--- src/rtl/updi_pkg.sv ---
// Shared types and constants for the UPDI CPU packet path.
// The memory reader FSM states and packet-memory geometry live here.
package updi_pkg;

  localparam int CPU_MEM_DEPTH = 128;
  localparam int CPU_MEM_AW    = 7;
  localparam int MAX_PKT_LEN   = 127;
  localparam int RD_FIFO_DEPTH = 4;

  typedef enum logic [2:0] {
    ST_IDLE,
    ST_HDR_REQ,
    ST_HDR_WAIT,
    ST_HDR_CAP,
    ST_STREAM,
    ST_DONE
  } cpu_rd_state_t;

endpackage

--- src/rtl/byte_fifo.sv ---
// Small synchronous FIFO with occupancy count; storage is flop-based so the
// head is available combinationally as dout.
module byte_fifo #(
  parameter int WIDTH = 8,
  parameter int DEPTH = 4
) (
  input  logic                     clk,
  input  logic                     rst_n,
  input  logic                     push,
  input  logic [WIDTH-1:0]         din,
  input  logic                     pop,
  output logic [WIDTH-1:0]         dout,
  output logic [$clog2(DEPTH):0]   count,
  output logic                     empty
);
  localparam int PW = $clog2(DEPTH);

  logic [WIDTH-1:0] data_reg [DEPTH];
  logic [PW-1:0]    wr_ptr_reg;
  logic [PW-1:0]    rd_ptr_reg;
  logic [PW:0]      count_reg;
  logic             do_push;
  logic             do_pop;

  assign empty   = (count_reg == '0);
  assign do_push = push && (count_reg != (PW+1)'(DEPTH));
  assign do_pop  = pop && !empty;
  assign dout    = data_reg[rd_ptr_reg];
  assign count   = count_reg;

  always_ff @(posedge clk or negedge rst_n) begin
    if (!rst_n) begin
      for (int i = 0; i < DEPTH; i++) data_reg[i] <= '0;
    end else if (do_push) begin
      data_reg[wr_ptr_reg] <= din;
    end
  end

  // Pointers wrap naturally because DEPTH is a power of two.
  always_ff @(posedge clk or negedge rst_n) begin
    if (!rst_n) begin
      wr_ptr_reg <= '0;
      rd_ptr_reg <= '0;
      count_reg  <= '0;
    end else begin
      if (do_push) wr_ptr_reg <= wr_ptr_reg + PW'(1);
      if (do_pop)  rd_ptr_reg <= rd_ptr_reg + PW'(1);
      count_reg <= count_reg + (PW+1)'(do_push) - (PW+1)'(do_pop);
    end
  end

endmodule

--- src/rtl/cpu_mem_reader.sv ---
// Read-side master for the CPU packet memory: fetches the length byte at a
// base address, then streams the payload out as a valid/ready byte stream.
module cpu_mem_reader
  import updi_pkg::*;
#(
  parameter int DATA_WIDTH = 8,
  parameter int ADDR_WIDTH = CPU_MEM_AW
) (
  input  logic                  clk0,
  input  logic                  rst0_n,
  input  logic                  start,
  input  logic [ADDR_WIDTH-1:0] base_addr,
  output logic                  busy,
  output logic                  done,
  output logic                  err,
  output logic                  mem_csb0,
  output logic                  mem_web0,
  output logic [ADDR_WIDTH-1:0] mem_addr0,
  output logic [DATA_WIDTH-1:0] mem_din0,
  input  logic [DATA_WIDTH-1:0] mem_dout0,
  output logic [DATA_WIDTH-1:0] frame_data,
  output logic                  frame_valid,
  input  logic                  frame_ready,
  output logic                  frame_last
);
  localparam int CW = $clog2(RD_FIFO_DEPTH) + 1;

  cpu_rd_state_t         state_reg, state_next;
  logic [ADDR_WIDTH-1:0] base_reg;
  logic [ADDR_WIDTH-1:0] rd_addr_reg;
  logic [ADDR_WIDTH-1:0] remaining_reg;
  logic [ADDR_WIDTH-1:0] len_reg;
  logic [ADDR_WIDTH-1:0] sent_reg;
  logic                  inflight_reg;
  logic                  err_reg;

  logic                  issue;
  logic                  pop;
  logic                  hdr_bad;
  logic [CW-1:0]         fifo_count;
  logic                  fifo_empty;
  logic [DATA_WIDTH-1:0] fifo_head;

  assign mem_web0 = 1'b1;
  assign mem_din0 = '0;

  assign hdr_bad = (mem_dout0 == '0) || (mem_dout0 > DATA_WIDTH'(MAX_PKT_LEN));

  // Credit check: a read issued last cycle already owns a FIFO slot, but a
  // pop this cycle is not counted so the FIFO can never overflow.
  assign issue = (state_reg == ST_STREAM) && (remaining_reg != '0) &&
                 (({1'b0, fifo_count} + (CW+1)'(inflight_reg)) < (CW+1)'(RD_FIFO_DEPTH));

  assign frame_valid = !fifo_empty;
  assign frame_data  = fifo_empty ? '0 : fifo_head;
  assign frame_last  = frame_valid && (sent_reg == len_reg - ADDR_WIDTH'(1));
  assign pop         = frame_valid && frame_ready;

  byte_fifo #(
    .WIDTH (DATA_WIDTH),
    .DEPTH (RD_FIFO_DEPTH)
  ) u_fifo (
    .clk   (clk0),
    .rst_n (rst0_n),
    .push  (inflight_reg),
    .din   (mem_dout0),
    .pop   (pop),
    .dout  (fifo_head),
    .count (fifo_count),
    .empty (fifo_empty)
  );

  always_ff @(posedge clk0 or negedge rst0_n) begin
    if (!rst0_n) state_reg <= ST_IDLE;
    else         state_reg <= state_next;
  end

  always_comb begin
    state_next = state_reg;
    busy       = (state_reg != ST_IDLE);
    done       = 1'b0;
    err        = 1'b0;
    mem_csb0   = 1'b1;
    mem_addr0  = '0;
    unique case (state_reg)
      ST_IDLE:     if (start) state_next = ST_HDR_REQ;
      ST_HDR_REQ: begin
        mem_csb0   = 1'b0;
        mem_addr0  = base_reg;
        state_next = ST_HDR_WAIT;
      end
      ST_HDR_WAIT: state_next = ST_HDR_CAP;
      ST_HDR_CAP:  state_next = hdr_bad ? ST_DONE : ST_STREAM;
      ST_STREAM: begin
        if (issue) begin
          mem_csb0  = 1'b0;
          mem_addr0 = rd_addr_reg;
        end
        if (pop && frame_last) state_next = ST_DONE;
      end
      ST_DONE: begin
        done       = 1'b1;
        err        = err_reg;
        state_next = ST_IDLE;
      end
      default:     state_next = ST_IDLE;
    endcase
  end

  always_ff @(posedge clk0 or negedge rst0_n) begin
    if (!rst0_n) begin
      base_reg      <= '0;
      rd_addr_reg   <= '0;
      remaining_reg <= '0;
      len_reg       <= '0;
      sent_reg      <= '0;
      inflight_reg  <= 1'b0;
      err_reg       <= 1'b0;
    end else begin
      inflight_reg <= issue;
      if (state_reg == ST_IDLE && start) base_reg <= base_addr;
      if (state_reg == ST_HDR_CAP) begin
        err_reg       <= hdr_bad;
        len_reg       <= mem_dout0[ADDR_WIDTH-1:0];
        remaining_reg <= mem_dout0[ADDR_WIDTH-1:0];
        rd_addr_reg   <= base_reg + ADDR_WIDTH'(1);
        sent_reg      <= '0;
      end
      if (issue) begin
        rd_addr_reg   <= rd_addr_reg + ADDR_WIDTH'(1);
        remaining_reg <= remaining_reg - ADDR_WIDTH'(1);
      end
      if (pop) sent_reg <= sent_reg + ADDR_WIDTH'(1);
    end
  end

endmodule
--- config.mk ---
export PLATFORM = asap7
export DESIGN_NAME = cpu_mem_reader
export DESIGN_NICKNAME = d
export VERILOG_FILES = /design/src/rtl/updi_pkg.sv /design/src/rtl/byte_fifo.sv /design/src/rtl/cpu_mem_reader.sv
export SDC_FILE = /design/constraint.sdc
export NUM_CORES = 1
export LEC_CHECK = 0
export BUFFER_PORTS_ARGS = -buffer_cell BUFx2_ASAP7_75t_R
export CORE_MARGIN = 3
export CORE_UTILIZATION = 50
export CORNER = TC
export DETAILED_ROUTE_END_ITERATION = 10
export GPL_ROUTABILITY_DRIVEN = 0
export GPL_TIMING_DRIVEN = 1
export PLACE_DENSITY = 0.75
export SKIP_CTS_REPAIR_TIMING = 1
export SYNTH_ARGS = -nofsm -noshare
export SYNTH_HDL_FRONTEND = slang
export SYNTH_HIERARCHICAL = 1
export SYNTH_MINIMUM_KEEP_SIZE = 0
export SYNTH_SLANG_ARGS = --single-unit
--- constraint.sdc ---
# times in ps, capacitances in fF
create_clock -name clk0 -period 690 [get_ports clk0]
set_input_delay 34.5 -clock clk0 [delete_from_list [all_inputs] [get_ports clk0]]
set_output_delay 34.5 -clock clk0 [all_outputs]
set_load 1 [all_outputs]
==> After elaboration in Yosys (flattened, before gate mapping) <==
Cells that the tools add are included.
{ "word_totals": {"regBits": 79, "inputBits": 19, "out_inout_bits": 30, "elab_cells": 83} }
{ "op_classes": {"addsub": 10, "order_cmp": 5, "eq_ne": 9, "muxes": 23, "bitwise": 2, "n_reduce_logical": 19} }
{ "ops": {"columns": ["operator", "count"], "rows": [
  ["two-way mux 7 bit", 7],
  ["bitwise mux 32 bit", 1],
  ["two-way mux 8 bit", 4],
  ["adder 7 x 1 -> 7 bit (second input constant)", 3],
  ["binary-select mux 8 bit (select 2 bit)", 1],
  ["demux 8 bit (select 2 bit)", 1],
  ["case mux 3 bit (5 select lines)", 1],
  ["case mux 7 bit (2 select lines)", 1],
  ["subtractor 7 x 1 -> 7 bit (second input constant)", 2],
  ["logical AND 1 bit", 9],
  ["greater-than comparator 8 x 7 -> 1 bit (second input constant)", 1],
  ["logical NOT 8 bit", 1],
  ["equality test 7 bit", 1],
  ["nonzero test 7 bit", 1],
  ["equality test 3 x 2 -> 1 bit (second input constant)", 2],
  ["equality test 3 bit (second input constant)", 2],
  [">= comparator 3 bit (second input constant)", 2],
  ["logical NOT 3 bit", 2],
  ["two-way mux 3 bit", 2],
  ["NOT 2 -> 3 bit", 2],
  ["adder 2 x 1 -> 2 bit (second input constant)", 2],
  ["adder 3 x 1 -> 4 bit", 1],
  ["less-than comparator 4 x 3 -> 1 bit (second input constant)", 1],
  ["two-way mux 1 bit", 4],
  ["13 further kinds", 14]
]} }

==> Depth between registers and ports, before layout <==
Gate-level depths: netlist of the first run.
{ "logic_depth": {"depth_word": 6, "mapped_depth": 11, "ltp_nobuf": 10} }

==> Modules after synthesis <==
The synthesis of the first run kept the hierarchy.
{ "modules_own_cells": {"columns": ["mod", "instances", "cells_each", "area_per_inst_um2", "seq_area_each_um2"], "rows": [
  ["cpu_mem_reader", 1, 305, 41.553, 15.163],
  ["byte_fifo", 1, 212, 30.851, 14.784]
]} }

==> Worst setup path before layout of the first run <==
No wires, ideal clock.
{ "synth_timing": {"path_kind": "reg-to-reg", "start": "register u_fifo.count_reg[1] (netlist: u_fifo/count[1])", "end": "register u_fifo.count_reg[2] (netlist: u_fifo/count[2])", "setup_time_ps": 18.8, "arrival_time_ps": 369.8, "required_time_ps": 671.2, "setup_slack_ps": 301.3, "stages_incl_launch_ff": 11, "n_path_buf": 0, "synth_period_minus_slack_ps": 388.7, "path_cell_list": "DFFASRHQNx1 -> AND3x1 -> INVx1 -> NAND2x1 -> INVx1 -> INVx1 -> OR2x2 -> OR2x2 -> FAx1 -> XNOR2x2 -> XNOR2x2"} }
{ "synth_via": {"elab_chain_len": 5, "word_cells_on_any_way": 8, "classes_between": "add/sub (2); eq/ne (1); reduce/logical (5)"} }
{ "synth_rtl": {"columns": ["element", "line", "text"], "rows": [
  ["start, declared", "byte_fifo.sv:21", "logic [PW:0] count_reg;"],
  ["start signal, assigned", "byte_fifo.sv:48", "count_reg <= count_reg + (PW+1)'(do_push) - (PW+1)'(do_pop);"],
  ["logical NOT 3 bit", "byte_fifo.sv:25", "assign empty = (count_reg == '0);"],
  ["net fifo_empty", "cpu_mem_reader.sv:41", "logic fifo_empty;"],
  ["logical NOT 1 bit", "cpu_mem_reader.sv:54", "assign frame_valid = !fifo_empty;"],
  ["logical AND 1 bit", "cpu_mem_reader.sv:57", "assign pop = frame_valid && frame_ready;"],
  ["net pop", "cpu_mem_reader.sv:38", "logic pop;"],
  ["logical AND 1 bit", "byte_fifo.sv:27", "assign do_pop = pop && !empty;"],
  ["subtractor 3 x 1 -> 3 bit", "byte_fifo.sv:48", null]
]} }
The timed path passes the listed nets, and every way through them passes these cells.
A chain may end at the register's enable or synchronous reset.

==> Worst setup path after layout of the first run <==
Same ends and word-level chain as after synthesis.

==> flow_summary_export.csv, run 1 <==
group,metric,value,unit
global_routing,vias_in_the_first_global_route,4445,
timing,timing.final.hold_violations,0,
clocking,htreeDepth,3,
routing,detailroute.via_count,5082,
timing,number_of_pins_with_negative_max_slew_slack_in_the_final_report,0,
yosys,ys_dominant_reg_cell,"DFFASRHQNx1_ASAP7_75t_R",
yosys,synth_cells,517,
worst_setup_path,crit_required,743,ps
final_layout,flip_flop_count_of_the_largest_register_after_layout,32,
routing,residual_antenna_violating_net_count_after_detailed_routing,0,
min_path,worst_hold_launch,"base_addr[1]",
yosys,postSynth.asyncResetShare,1.00,
routing,initial_drt_markers,129,
yosys,unique_cell_type_count_in_the_yosys_netlist,43,
die,die_w,18.0,microns
placed_design,port_buffers,39,
clocking,clock_latency,66,ps
final_layout,share_of_final_layout_standard_cells_stronger_than_drive_strength_1,0.304,
die,design.core.area,139,sq um
pwr,vdd_ir_drop_max,2680,uV
pwr,power_leakage,53.8,nW
clocking,cts_tree,"built",
timing,period_needed,466,ps
routing,avgViaCountPerCell,6.98,
yosys,synth-seq-cells,79,
worst_setup_path,start_kind,"flip-flop",
global_routing,maximum_number_of_pins_on_one_net_before_global_route_repair,59,
timing,final.period_utilization,0.675,
worst_setup_path,crit_path_end_kind,"flip-flop",
worst_setup_path,path_class,"reg2reg",
placed_design,pre_cts_slack,230,ps
yosys,synth.cell_area,72.4,sq um
yosys,syn_avg_cell_area,0.140,sq um
clocking,clock_sinks,79,
timing,grt_setup_unrepaired,"false",
routing,dr.pass1.iters,4,
worst_setup_path,reg2reg_setup_slack,224,ps
yosys,synth.yosys.seq_area_share,0.414,
clocking,clk_transition_reported_paths,27,ps
worst_setup_path,critPathArrivalTime,519,ps
timing,setup_viol,0,
timing,finalClockSkew,4.64,ps
global_routing,grt_pass1_wl,2300,microns
final_layout,antenna_cells,0,
final_layout,fillers,722,
outcome,run_status,"finished, final reports clean",
pwr,power_density,9610,nW/um^2
worst_setup_path,r2r-start,"u_fifo/count[1]$_DFF_PN0_",
worst_setup_path,cp_max_fo,11,
global_routing,globalRouteTotalUtil,0.0546,
timing,maxClockFrequency,2150,MHz
min_path,worst_hold_path.endpoint,"base_reg[1]$_DFFE_PN0P_",
routing,finalWirelength,1460,microns
die,die-area,325,sq um
timing,timing.setup.tns,0,ps
die,die_height,18.0,microns
clocking,cts_buffers,9,
yosys,synth_warnings,33,
timing,fin_worst_hold_slack,3.63,ps
min_path,holdPathStages,3,
clocking,clk_root_buffer_cell,"BUFx4_ASAP7_75t_R",
timing,timing.slew.headroom,0.387,
timing,worst_slew_pin_slew,196,ps
routing,wl_per_cell,2.01,microns
global_routing,grt_overflow,0,
final_layout,final_stage_net_count,657,
die,pin_count,49,
die,rows,43,
timing,finalWorstSetupSlack,224,ps
flow_run,max-cap-violations,0,
min_path,timing.hold.worst.class,"in2reg",
clocking,max-clock-path-buffers,2,
routing,post-route-drc-count,0,
worst_setup_path,rr_worst_depth,10,
final_layout,multi_input_comb_area,36.2,sq um
die,initial_core_util,0.520,
final_layout,areaGrowthSynthToFinish,12.5,%
final_layout,regArea,29.9,sq um
worst_setup_path,rr_endpoint,"u_fifo/count[2]$_DFF_PN0_",
placed_design,detailedPlacementHpwl,1070,microns
[logic make-up (layout without fill, tap and decap cells)]
logic type                 count (synthesis)  in the layout  share of synthesized area
buffers and inverters                     92            132                     0.0840
DFF                                       79             79                      0.414
and+or+nand+nor                          174            174                      0.232
adders and majority gates                  1              1                    0.00282
xor gates and xnor gates                  18             18                     0.0399
other                                      3             88                    0.00181
AOI/OAI and AO/OA                        150            150                      0.226
[synthesized netlist by cell type, types with 10 or more instances]
cell | n | share of area
AND3x1_ASAP7_75t_R | 20 | 0.024
OAI21x1_ASAP7_75t_R | 16 | 0.026
AO21x1_ASAP7_75t_R | 56 | 0.068
AND2x2_ASAP7_75t_R | 21 | 0.025
XNOR2x2_ASAP7_75t_R | 10 | 0.022
BUFx2_ASAP7_75t_R | 20 | 0.020
DFFASRHQNx1_ASAP7_75t_R | 79 | 0.41
NAND2x1_ASAP7_75t_R | 49 | 0.059
OA211x2_ASAP7_75t_R | 18 | 0.029
OA21x2_ASAP7_75t_R | 35 | 0.049
INVx1_ASAP7_75t_R | 52 | 0.031
OR3x1_ASAP7_75t_R | 21 | 0.025
NOR2x1_ASAP7_75t_R | 22 | 0.027
OR2x2_ASAP7_75t_R | 10 | 0.012
[per-layer routing]
| layer | GRT usage | wire [microns] | vias up | share of wire |
|---|---|---|---|---|
| M7 | 0 | 0 | - | 0 |
| M6 | 0 | 0 | 0 | 0 |
| M5 | 0.0161 | 47 | 0 | 0.032 |
| M4 | 0.0178 | 156 | 42 | 0.11 |
| M3 | 0.105 | 707 | 317 | 0.48 |
| M2 | 0.127 | 552 | 2828 | 0.38 |
| M1 | - | - | 1895 | - |
[layout make-up]
cell class | count | share of cell area
inverters | 55 | 0.0306
tie cells | 88 | 0.0473
clock buffers | 12 | 0.0184
multi-input cells | 343 | 0.445
clock inverters | 4 | 0.00519
well taps | 86 | 0.0308
flip-flops and latches | 79 | 0.368
repair buffers | 61 | 0.0550
[critical path, cell delays in order (launching register included)]
cell	delay, ps
DFFASRHQNx1_ASAP7_75t_R	96
AND3x1_ASAP7_75t_R	38
INVx1_ASAP7_75t_R	42
NAND2x1_ASAP7_75t_R	39
INVx1_ASAP7_75t_R	49
INVx1_ASAP7_75t_R	29
OR2x2_ASAP7_75t_R	31
OR2x2_ASAP7_75t_R	27
FAx1_ASAP7_75t_R	27
XNOR2x2_ASAP7_75t_R	42
XNOR2x2_ASAP7_75t_R	28
[where the power goes]
part / internal [mW] / total, mW / switching (mW)
logic: 0.213 / 0.388 / 0.175
registers: 0.212 / 0.298 / 0.0865
clock network: 0.0441 / 0.0961 / 0.0520
[cells in the final DEF (no fill, tap or decap), types with 20 or more instances in the layout]
cell,count
DFFASRHQNx1_ASAP7_75t_R,79
INVx1_ASAP7_75t_R,52
AO21x1_ASAP7_75t_R,56
OR3x1_ASAP7_75t_R,21
NOR2x1_ASAP7_75t_R,22
AND2x2_ASAP7_75t_R,21
TIEHIx1_ASAP7_75t_R,80
AND3x1_ASAP7_75t_R,20
NAND2x1_ASAP7_75t_R,49
BUFx2_ASAP7_75t_R,59
OA21x2_ASAP7_75t_R,35
[through the flow]
step	util	power (mW)	cells	instance area, sq um
floorplan	-	0.639	602	76.1
global placement	0.561	0.682	692	78.1
detailed placement	0.561	0.688	692	78.1
CTS	0.575	0.783	708	80.0
global route	0.585	0.814	728	81.4
finish	0.585	0.782	728	81.4
[how the worst max path moves through the flow]
| stage | end | slack, ps | depth (start not counted) | from |
|---|---|---|---|---|
| 3_5_place_dp | u_fifo/count[2]$_DFF_PN0_ | 230 | 10 | u_fifo/count[1]$_DFF_PN0_ |
| 2_1_floorplan | u_fifo/count[2]$_DFF_PN0_ | 301 | 10 | u_fifo/count[1]$_DFF_PN0_ |
| 3_3_place_gp | u_fifo/count[2]$_DFF_PN0_ | 243 | 10 | u_fifo/count[1]$_DFF_PN0_ |
| 6_report | u_fifo/count[2]$_DFF_PN0_ | 224 | 10 | u_fifo/count[1]$_DFF_PN0_ |
| 4_1_cts | mem_csb0 | 227 | 6 | u_fifo/count[1]$_DFF_PN0_ |
| 5_1_grt | mem_csb0 | 203 | 6 | u_fifo/count[1]$_DFF_PN0_ |
(Power assumes the default switching activity.)
==> run 2: changes to the inputs <==
==> constraint.sdc (replaced) <==
# times in ps, capacitances in fF
create_clock -name clk0 -period 454 [get_ports clk0]
set_input_delay 22.7 -clock clk0 [delete_from_list [all_inputs] [get_ports clk0]]
set_output_delay 22.7 -clock clk0 [all_outputs]
set_load 1 [all_outputs]
==> run 2 against run 1 <==
Net effect: die area did not move; utilization increased by 0.51 points; clock power increased by 42%; largest cell class unchanged; clock-buffer cell count rose by 1; critical path depth is the same; setup slack lost 180 ps; highest routed layer unchanged; global-route usage rose by 0.096 points; critical endpoint unchanged.
==> flow_summary_export.csv, run 2 (synthesis gave the netlist of run 1 again) <==
group,metric,value,unit
final_layout,final_stage_net_count,667,
global_routing,maximum_number_of_pins_on_one_net_before_global_route_repair,47,
placed_design,port_buffers,39,
timing,period_needed,407,ps
timing,worst_slew_pin_slew,214,ps
min_path,timing.hold.worst.class,"in2reg",
worst_setup_path,path_class,"reg2reg",
die,die-area,325,sq um
routing,initial_drt_markers,157,
final_layout,layout.cells.most_common_list,"TIEHIx1_ASAP7_75t_R, DFFASRHQNx1_ASAP7_75t_R, BUFx2_ASAP7_75t_R",
pwr,vdd_ir_drop_max,3930,uV
global_routing,globalRouteTotalUtil,0.0556,
routing,residual_antenna_violating_net_count_after_detailed_routing,0,
worst_setup_path,crit_required,505,ps
final_layout,fillers,711,
clocking,htreeDepth,3,
placed_design,pre_cts_slack,50.3,ps
worst_setup_path,start_kind,"flip-flop",
final_layout,antenna_cells,0,
final_layout,share_of_final_layout_standard_cells_stronger_than_drive_strength_1,0.313,
routing,avgViaCountPerCell,6.97,
worst_setup_path,cp_max_fo,9,
clocking,max-clock-path-buffers,2,
routing,detailroute.wirelength.m3,725,microns
routing,wl_m4,175,microns
timing,grt_setup_unrepaired,"false",
worst_setup_path,critPathArrivalTime,457,ps
routing,finalWirelength,1490,microns
final_layout,finalNonFillerCells,737,
min_path,worst_hold_launch,"mem_dout0[0]",
worst_setup_path,reg2reg_setup_slack,47,ps
timing,maxClockFrequency,2460,MHz
pwr,post-layout-total-power,1.19,mW
routing,detail_route.wirelength.m2,537,microns
clocking,cts_tree,"built",
die,pin_count,49,
final_layout,flip_flop_count_of_the_largest_register_after_layout,32,
final_layout,multi_input_comb_area,36.2,sq um
die,die_w,18.0,microns
final_layout,regArea,29.9,sq um
timing,timing.final.hold_violations,0,
final_layout,areaGrowthSynthToFinish,13.5,%
die,initial_core_util,0.520,
routing,dr.pass1.iters,4,
die,design.core.area,139,sq um
die,rows,43,
outcome,run_status,"finished, final reports clean",
clocking,clock_latency,64,ps
worst_setup_path,r2r-start,"u_fifo/count[0]$_DFF_PN0_",
timing,setup_viol,0,
final_layout,final_common_cell,"TIEHIx1_ASAP7_75t_R",
routing,wl_per_cell,2.03,microns
global_routing,grt_overflow,0,
placed_design,place.detailed.instances,697,
placed_design,detailedPlacementHpwl,1100,microns
clocking,clk_root_buffer_cell,"BUFx4_ASAP7_75t_R",
timing,timing.slew.headroom,0.333,
clocking,clk_transition_reported_paths,24,ps
routing,detailroute.via_count,5140,
timing,timing.setup.tns,0,ps
flow_run,max-cap-violations,0,
routing,post-route-drc-count,0,
timing,finalClockSkew,3.96,ps
timing,final.period_utilization,0.896,
worst_setup_path,crit_path_end_kind,"flip-flop",
clocking,clock_sinks,79,
timing,finalWorstSetupSlack,47.2,ps
die,die_height,18.0,microns
pwr,power_leakage,54.7,nW
global_routing,grt_pass1_wl,2340,microns
pwr,power_density,14500,nW/um^2
timing,number_of_pins_with_negative_max_slew_slack_in_the_final_report,0,
global_routing,vias_in_the_first_global_route,4503,
clocking,cts_buffers,9,
worst_setup_path,timing.critical_path.from,"u_fifo/count[0]$_DFF_PN0_",
==> run 2: per-layer routing <==
metal	track usage	share of wire	vias to the layer above
M7	0	0	-
M6	0	0	0
M5	0.0195	0.036	0
M4	0.0192	0.12	49
M3	0.108	0.49	369
M2	0.124	0.36	2809
M1	-	-	1913
==> run 2: power by group <==
group	total (mW)	internal [mW]	switching (mW)	leakage, nW
logic	0.607	0.332	0.275	39.4
clock network	0.136	0.0653	0.0706	2.15
registers	0.446	0.322	0.124	13.1
==> run 2: worst paths after layout <==
path,to,depth (start not counted)
worst max-delay path,u_fifo/count[2]$_DFF_PN0_,10
worst min-delay path,u_fifo/data_reg[8]$_DFFE_PN0P_,3
worst max register to register,u_fifo/count[2]$_DFF_PN0_,10
worst min register to register,err_reg$_DFFE_PN0P_,1
max in group asynchronous,rd_addr_reg[1]$_DFFE_PN0P_,3
min in group asynchronous,u_fifo/data_reg[29]$_DFFE_PN0P_,2
==> run 2: through the flow <==
| stage | utilization | cell area, sq um | hold WS, ps |
|---|---|---|---|
| floorplan | - | 76.1 | 1.54 |
| global placement | 0.565 | 78.6 | 47.3 |
| detailed placement | 0.565 | 78.6 | 47.6 |
| CTS | 0.577 | 80.3 | -27.2 |
| global route | 0.590 | 82.2 | 0.937 |
| finish | 0.590 | 82.2 | 5.62 |
==> run 2: layout make-up <==
class | instances | area share
inverter | 55 | 0.0303
clock buffer | 13 | 0.0192
clock inverter | 2 | 0.00177
tap | 86 | 0.0305
tie | 88 | 0.0469
sequential | 79 | 0.365
multi-input combinational | 343 | 0.441
timing repair buffer | 71 | 0.0657
==> run 2: worst max-delay path, cell delays in order, from the launching register on <==
cell and delay, ps:
DFFASRHQNx1_ASAP7_75t_R 86, AND3x1_ASAP7_75t_R 36, INVx1_ASAP7_75t_R 17, NAND2x1_ASAP7_75t_R 26, INVx1_ASAP7_75t_R 44, INVx1_ASAP7_75t_R 30, OR2x2_ASAP7_75t_R 32, OR2x2_ASAP7_75t_R 27
FAx1_ASAP7_75t_R 25, XNOR2x2_ASAP7_75t_R 41, XNOR2x2_ASAP7_75t_R 28
==> run 3: changes to the inputs <==
--- a/config.mk
+++ b/config.mk
@@ -12,7 +12,7 @@
 export DETAILED_ROUTE_END_ITERATION = 10
 export GPL_ROUTABILITY_DRIVEN = 0
 export GPL_TIMING_DRIVEN = 1
-export PLACE_DENSITY = 0.75
+export PLACE_DENSITY = 0.71
 export SKIP_CTS_REPAIR_TIMING = 1
 export SYNTH_ARGS = -nofsm -noshare
 export SYNTH_HDL_FRONTEND = slang
==> run 3 against run 2 <==
Net effect: combinational power about the same; clock power decreased by 6%; critical path type unchanged; power decreased by 0.87%; maximum frequency decreased by 1.0%; largest power group unchanged; register-to-register slack got worse by 4 ps.
==> flow_summary_export.csv, run 3 (synthesis gave the netlist of run 1 again) <==
group,metric,value,unit
outcome,run_status,"finished, final reports clean",
pwr,power_density,14400,nW/um^2
die,die-area,325,sq um
placed_design,placed_area,78.6,sq um
routing,detailroute.via_count,5125,
worst_setup_path,reg2reg_setup_slack,43,ps
global_routing,grt_overflow,0,
timing,grt_setup_unrepaired,"false",
final_layout,final_stage_net_count,667,
timing,timing.final.hold_violations,0,
clocking,cts_tree,"built",
worst_setup_path,crit_path_end_kind,"flip-flop",
timing,worst_slew_pin_slew,201,ps
placed_design,port_buffers,39,
pwr,power_leakage,54.4,nW
timing,period_needed,411,ps
timing,final.period_utilization,0.905,
final_layout,flip_flop_count_of_the_largest_register_after_layout,32,
final_layout,final_common_cell,"TIEHIx1_ASAP7_75t_R",
die,pin_count,49,
clocking,clock_latency,65,ps
routing,dr.pass1.iters,4,
timing,timing.setup.tns,0,ps
clocking,clk_root_buffer_cell,"BUFx4_ASAP7_75t_R",
routing,residual_antenna_violating_net_count_after_detailed_routing,0,
worst_setup_path,cp_max_fo,9,
worst_setup_path,path_class,"reg2reg",
clocking,clock_sinks,79,
routing,wl_per_cell,2.02,microns
worst_setup_path,start_kind,"flip-flop",
global_routing,globalRouteTotalUtil,0.0545,
routing,initial_drt_markers,101,
final_layout,share_of_final_layout_standard_cells_stronger_than_drive_strength_1,0.312,
clocking,cts_buffers,9,
worst_setup_path,timing.critical_path.from,"u_fifo/count[0]$_DFF_PN0_",
clocking,clk_transition_reported_paths,25,ps
final_layout,areaGrowthSynthToFinish,13.2,%
min_path,timing.hold.worst.class,"in2async",
final_layout,layout.cells.most_common_list,"TIEHIx1_ASAP7_75t_R, DFFASRHQNx1_ASAP7_75t_R, BUFx2_ASAP7_75t_R",
worst_setup_path,r2r-start,"u_fifo/count[0]$_DFF_PN0_",
timing,number_of_pins_with_negative_max_slew_slack_in_the_final_report,0,
global_routing,grt_pass1_wl,2310,microns
final_layout,antenna_cells,0,
timing,maxClockFrequency,2430,MHz
final_layout,fillers,767,
die,die_w,18.0,microns
routing,post-route-drc-count,0,
global_routing,maximum_number_of_pins_on_one_net_before_global_route_repair,44,
final_layout,design_area,82.0,sq um
timing,finalClockSkew,4.19,ps
die,rows,43,
pwr,vdd_ir_drop_max,4320,uV
worst_setup_path,rr_worst_depth,10,
clocking,max-clock-path-buffers,2,
die,die_height,18.0,microns
global_routing,vias_in_the_first_global_route,4517,
routing,finalWirelength,1490,microns
final_layout,multi_input_comb_area,36.2,sq um
die,initial_core_util,0.520,
die,design.core.area,139,sq um
routing,avgViaCountPerCell,6.96,
timing,setup_viol,0,
timing,timing.slew.headroom,0.372,
placed_design,detailedPlacementHpwl,1090,microns
flow_run,max-cap-violations,0,
clocking,htreeDepth,3,
worst_setup_path,crit_required,502,ps
worst_setup_path,critPathArrivalTime,459,ps
final_layout,regArea,29.9,sq um
## run 3: cell count changes in the layout (fill, tap and decap cells not counted), sizes merged
cell	change
BUF	-1
## run 3: cell type report
type,instances,share of cell area
Tie cell,88,0.0470
Clock buffer,12,0.0171
Inverter,55,0.0304
Sequential cell,79,0.365
Multi-Input combinational cell,343,0.442
Tap cell,86,0.0306
Timing Repair Buffer,71,0.0651
Clock inverter,2,0.00213
## run 3: stage by stage
stage | instances | hold WS, ps | setup WS, ps | util | power [mW]
after CTS | 711 | -25.2 | 44.2 | 0.576 | 1.18
final | 736 | 4.39 | 43.0 | 0.589 | 1.18
after global placement | 697 | 47.5 | 61.3 | 0.564 | 1.04
after floorplan | 602 | 1.54 | 65.3 | - | 0.970
after detailed placement | 697 | 47.8 | 48.5 | 0.564 | 1.05
after global routing | 736 | 3.35 | 28.1 | 0.589 | 1.23
## run 3: path summary, 6_finish.rpt
path	to
setup / recovery	u_fifo/count[2]$_DFF_PN0_
hold / removal	u_fifo/data_reg[5]$_DFFE_PN0P_
setup reg to reg	u_fifo/count[2]$_DFF_PN0_
hold reg to reg	err_reg$_DFFE_PN0P_
max in group asynchronous	base_reg[6]$_DFFE_PN0P_
min in group clk0	u_fifo/data_reg[6]$_DFFE_PN0P_
## run 3: critical path, cell delays in order, from the launching register on
cell,delay [ps]
DFFASRHQNx1_ASAP7_75t_R,86
AND3x1_ASAP7_75t_R,37
INVx1_ASAP7_75t_R,17
NAND2x1_ASAP7_75t_R,27
INVx1_ASAP7_75t_R,45
INVx1_ASAP7_75t_R,28
OR2x2_ASAP7_75t_R,31
OR2x2_ASAP7_75t_R,26
FAx1_ASAP7_75t_R,26
XNOR2x2_ASAP7_75t_R,41
XNOR2x2_ASAP7_75t_R,28
## run 3: report_power, final
group | internal, mW | switching (mW) | total, mW
Clock | 0.0585 | 0.0696 | 0.128
Sequential | 0.322 | 0.119 | 0.441
Combinational | 0.330 | 0.279 | 0.610
Total | 0.711 | 0.468 | 1.18
## run 3: layer usage
metal	vias to the layer above	wire (microns)	track usage
M1	1912	-	-
M2	2859	557	0.123
M3	308	714	0.107
M4	46	162	0.0177
M5	0	55	0.0179
M6	0	0	0
M7	-	0	0
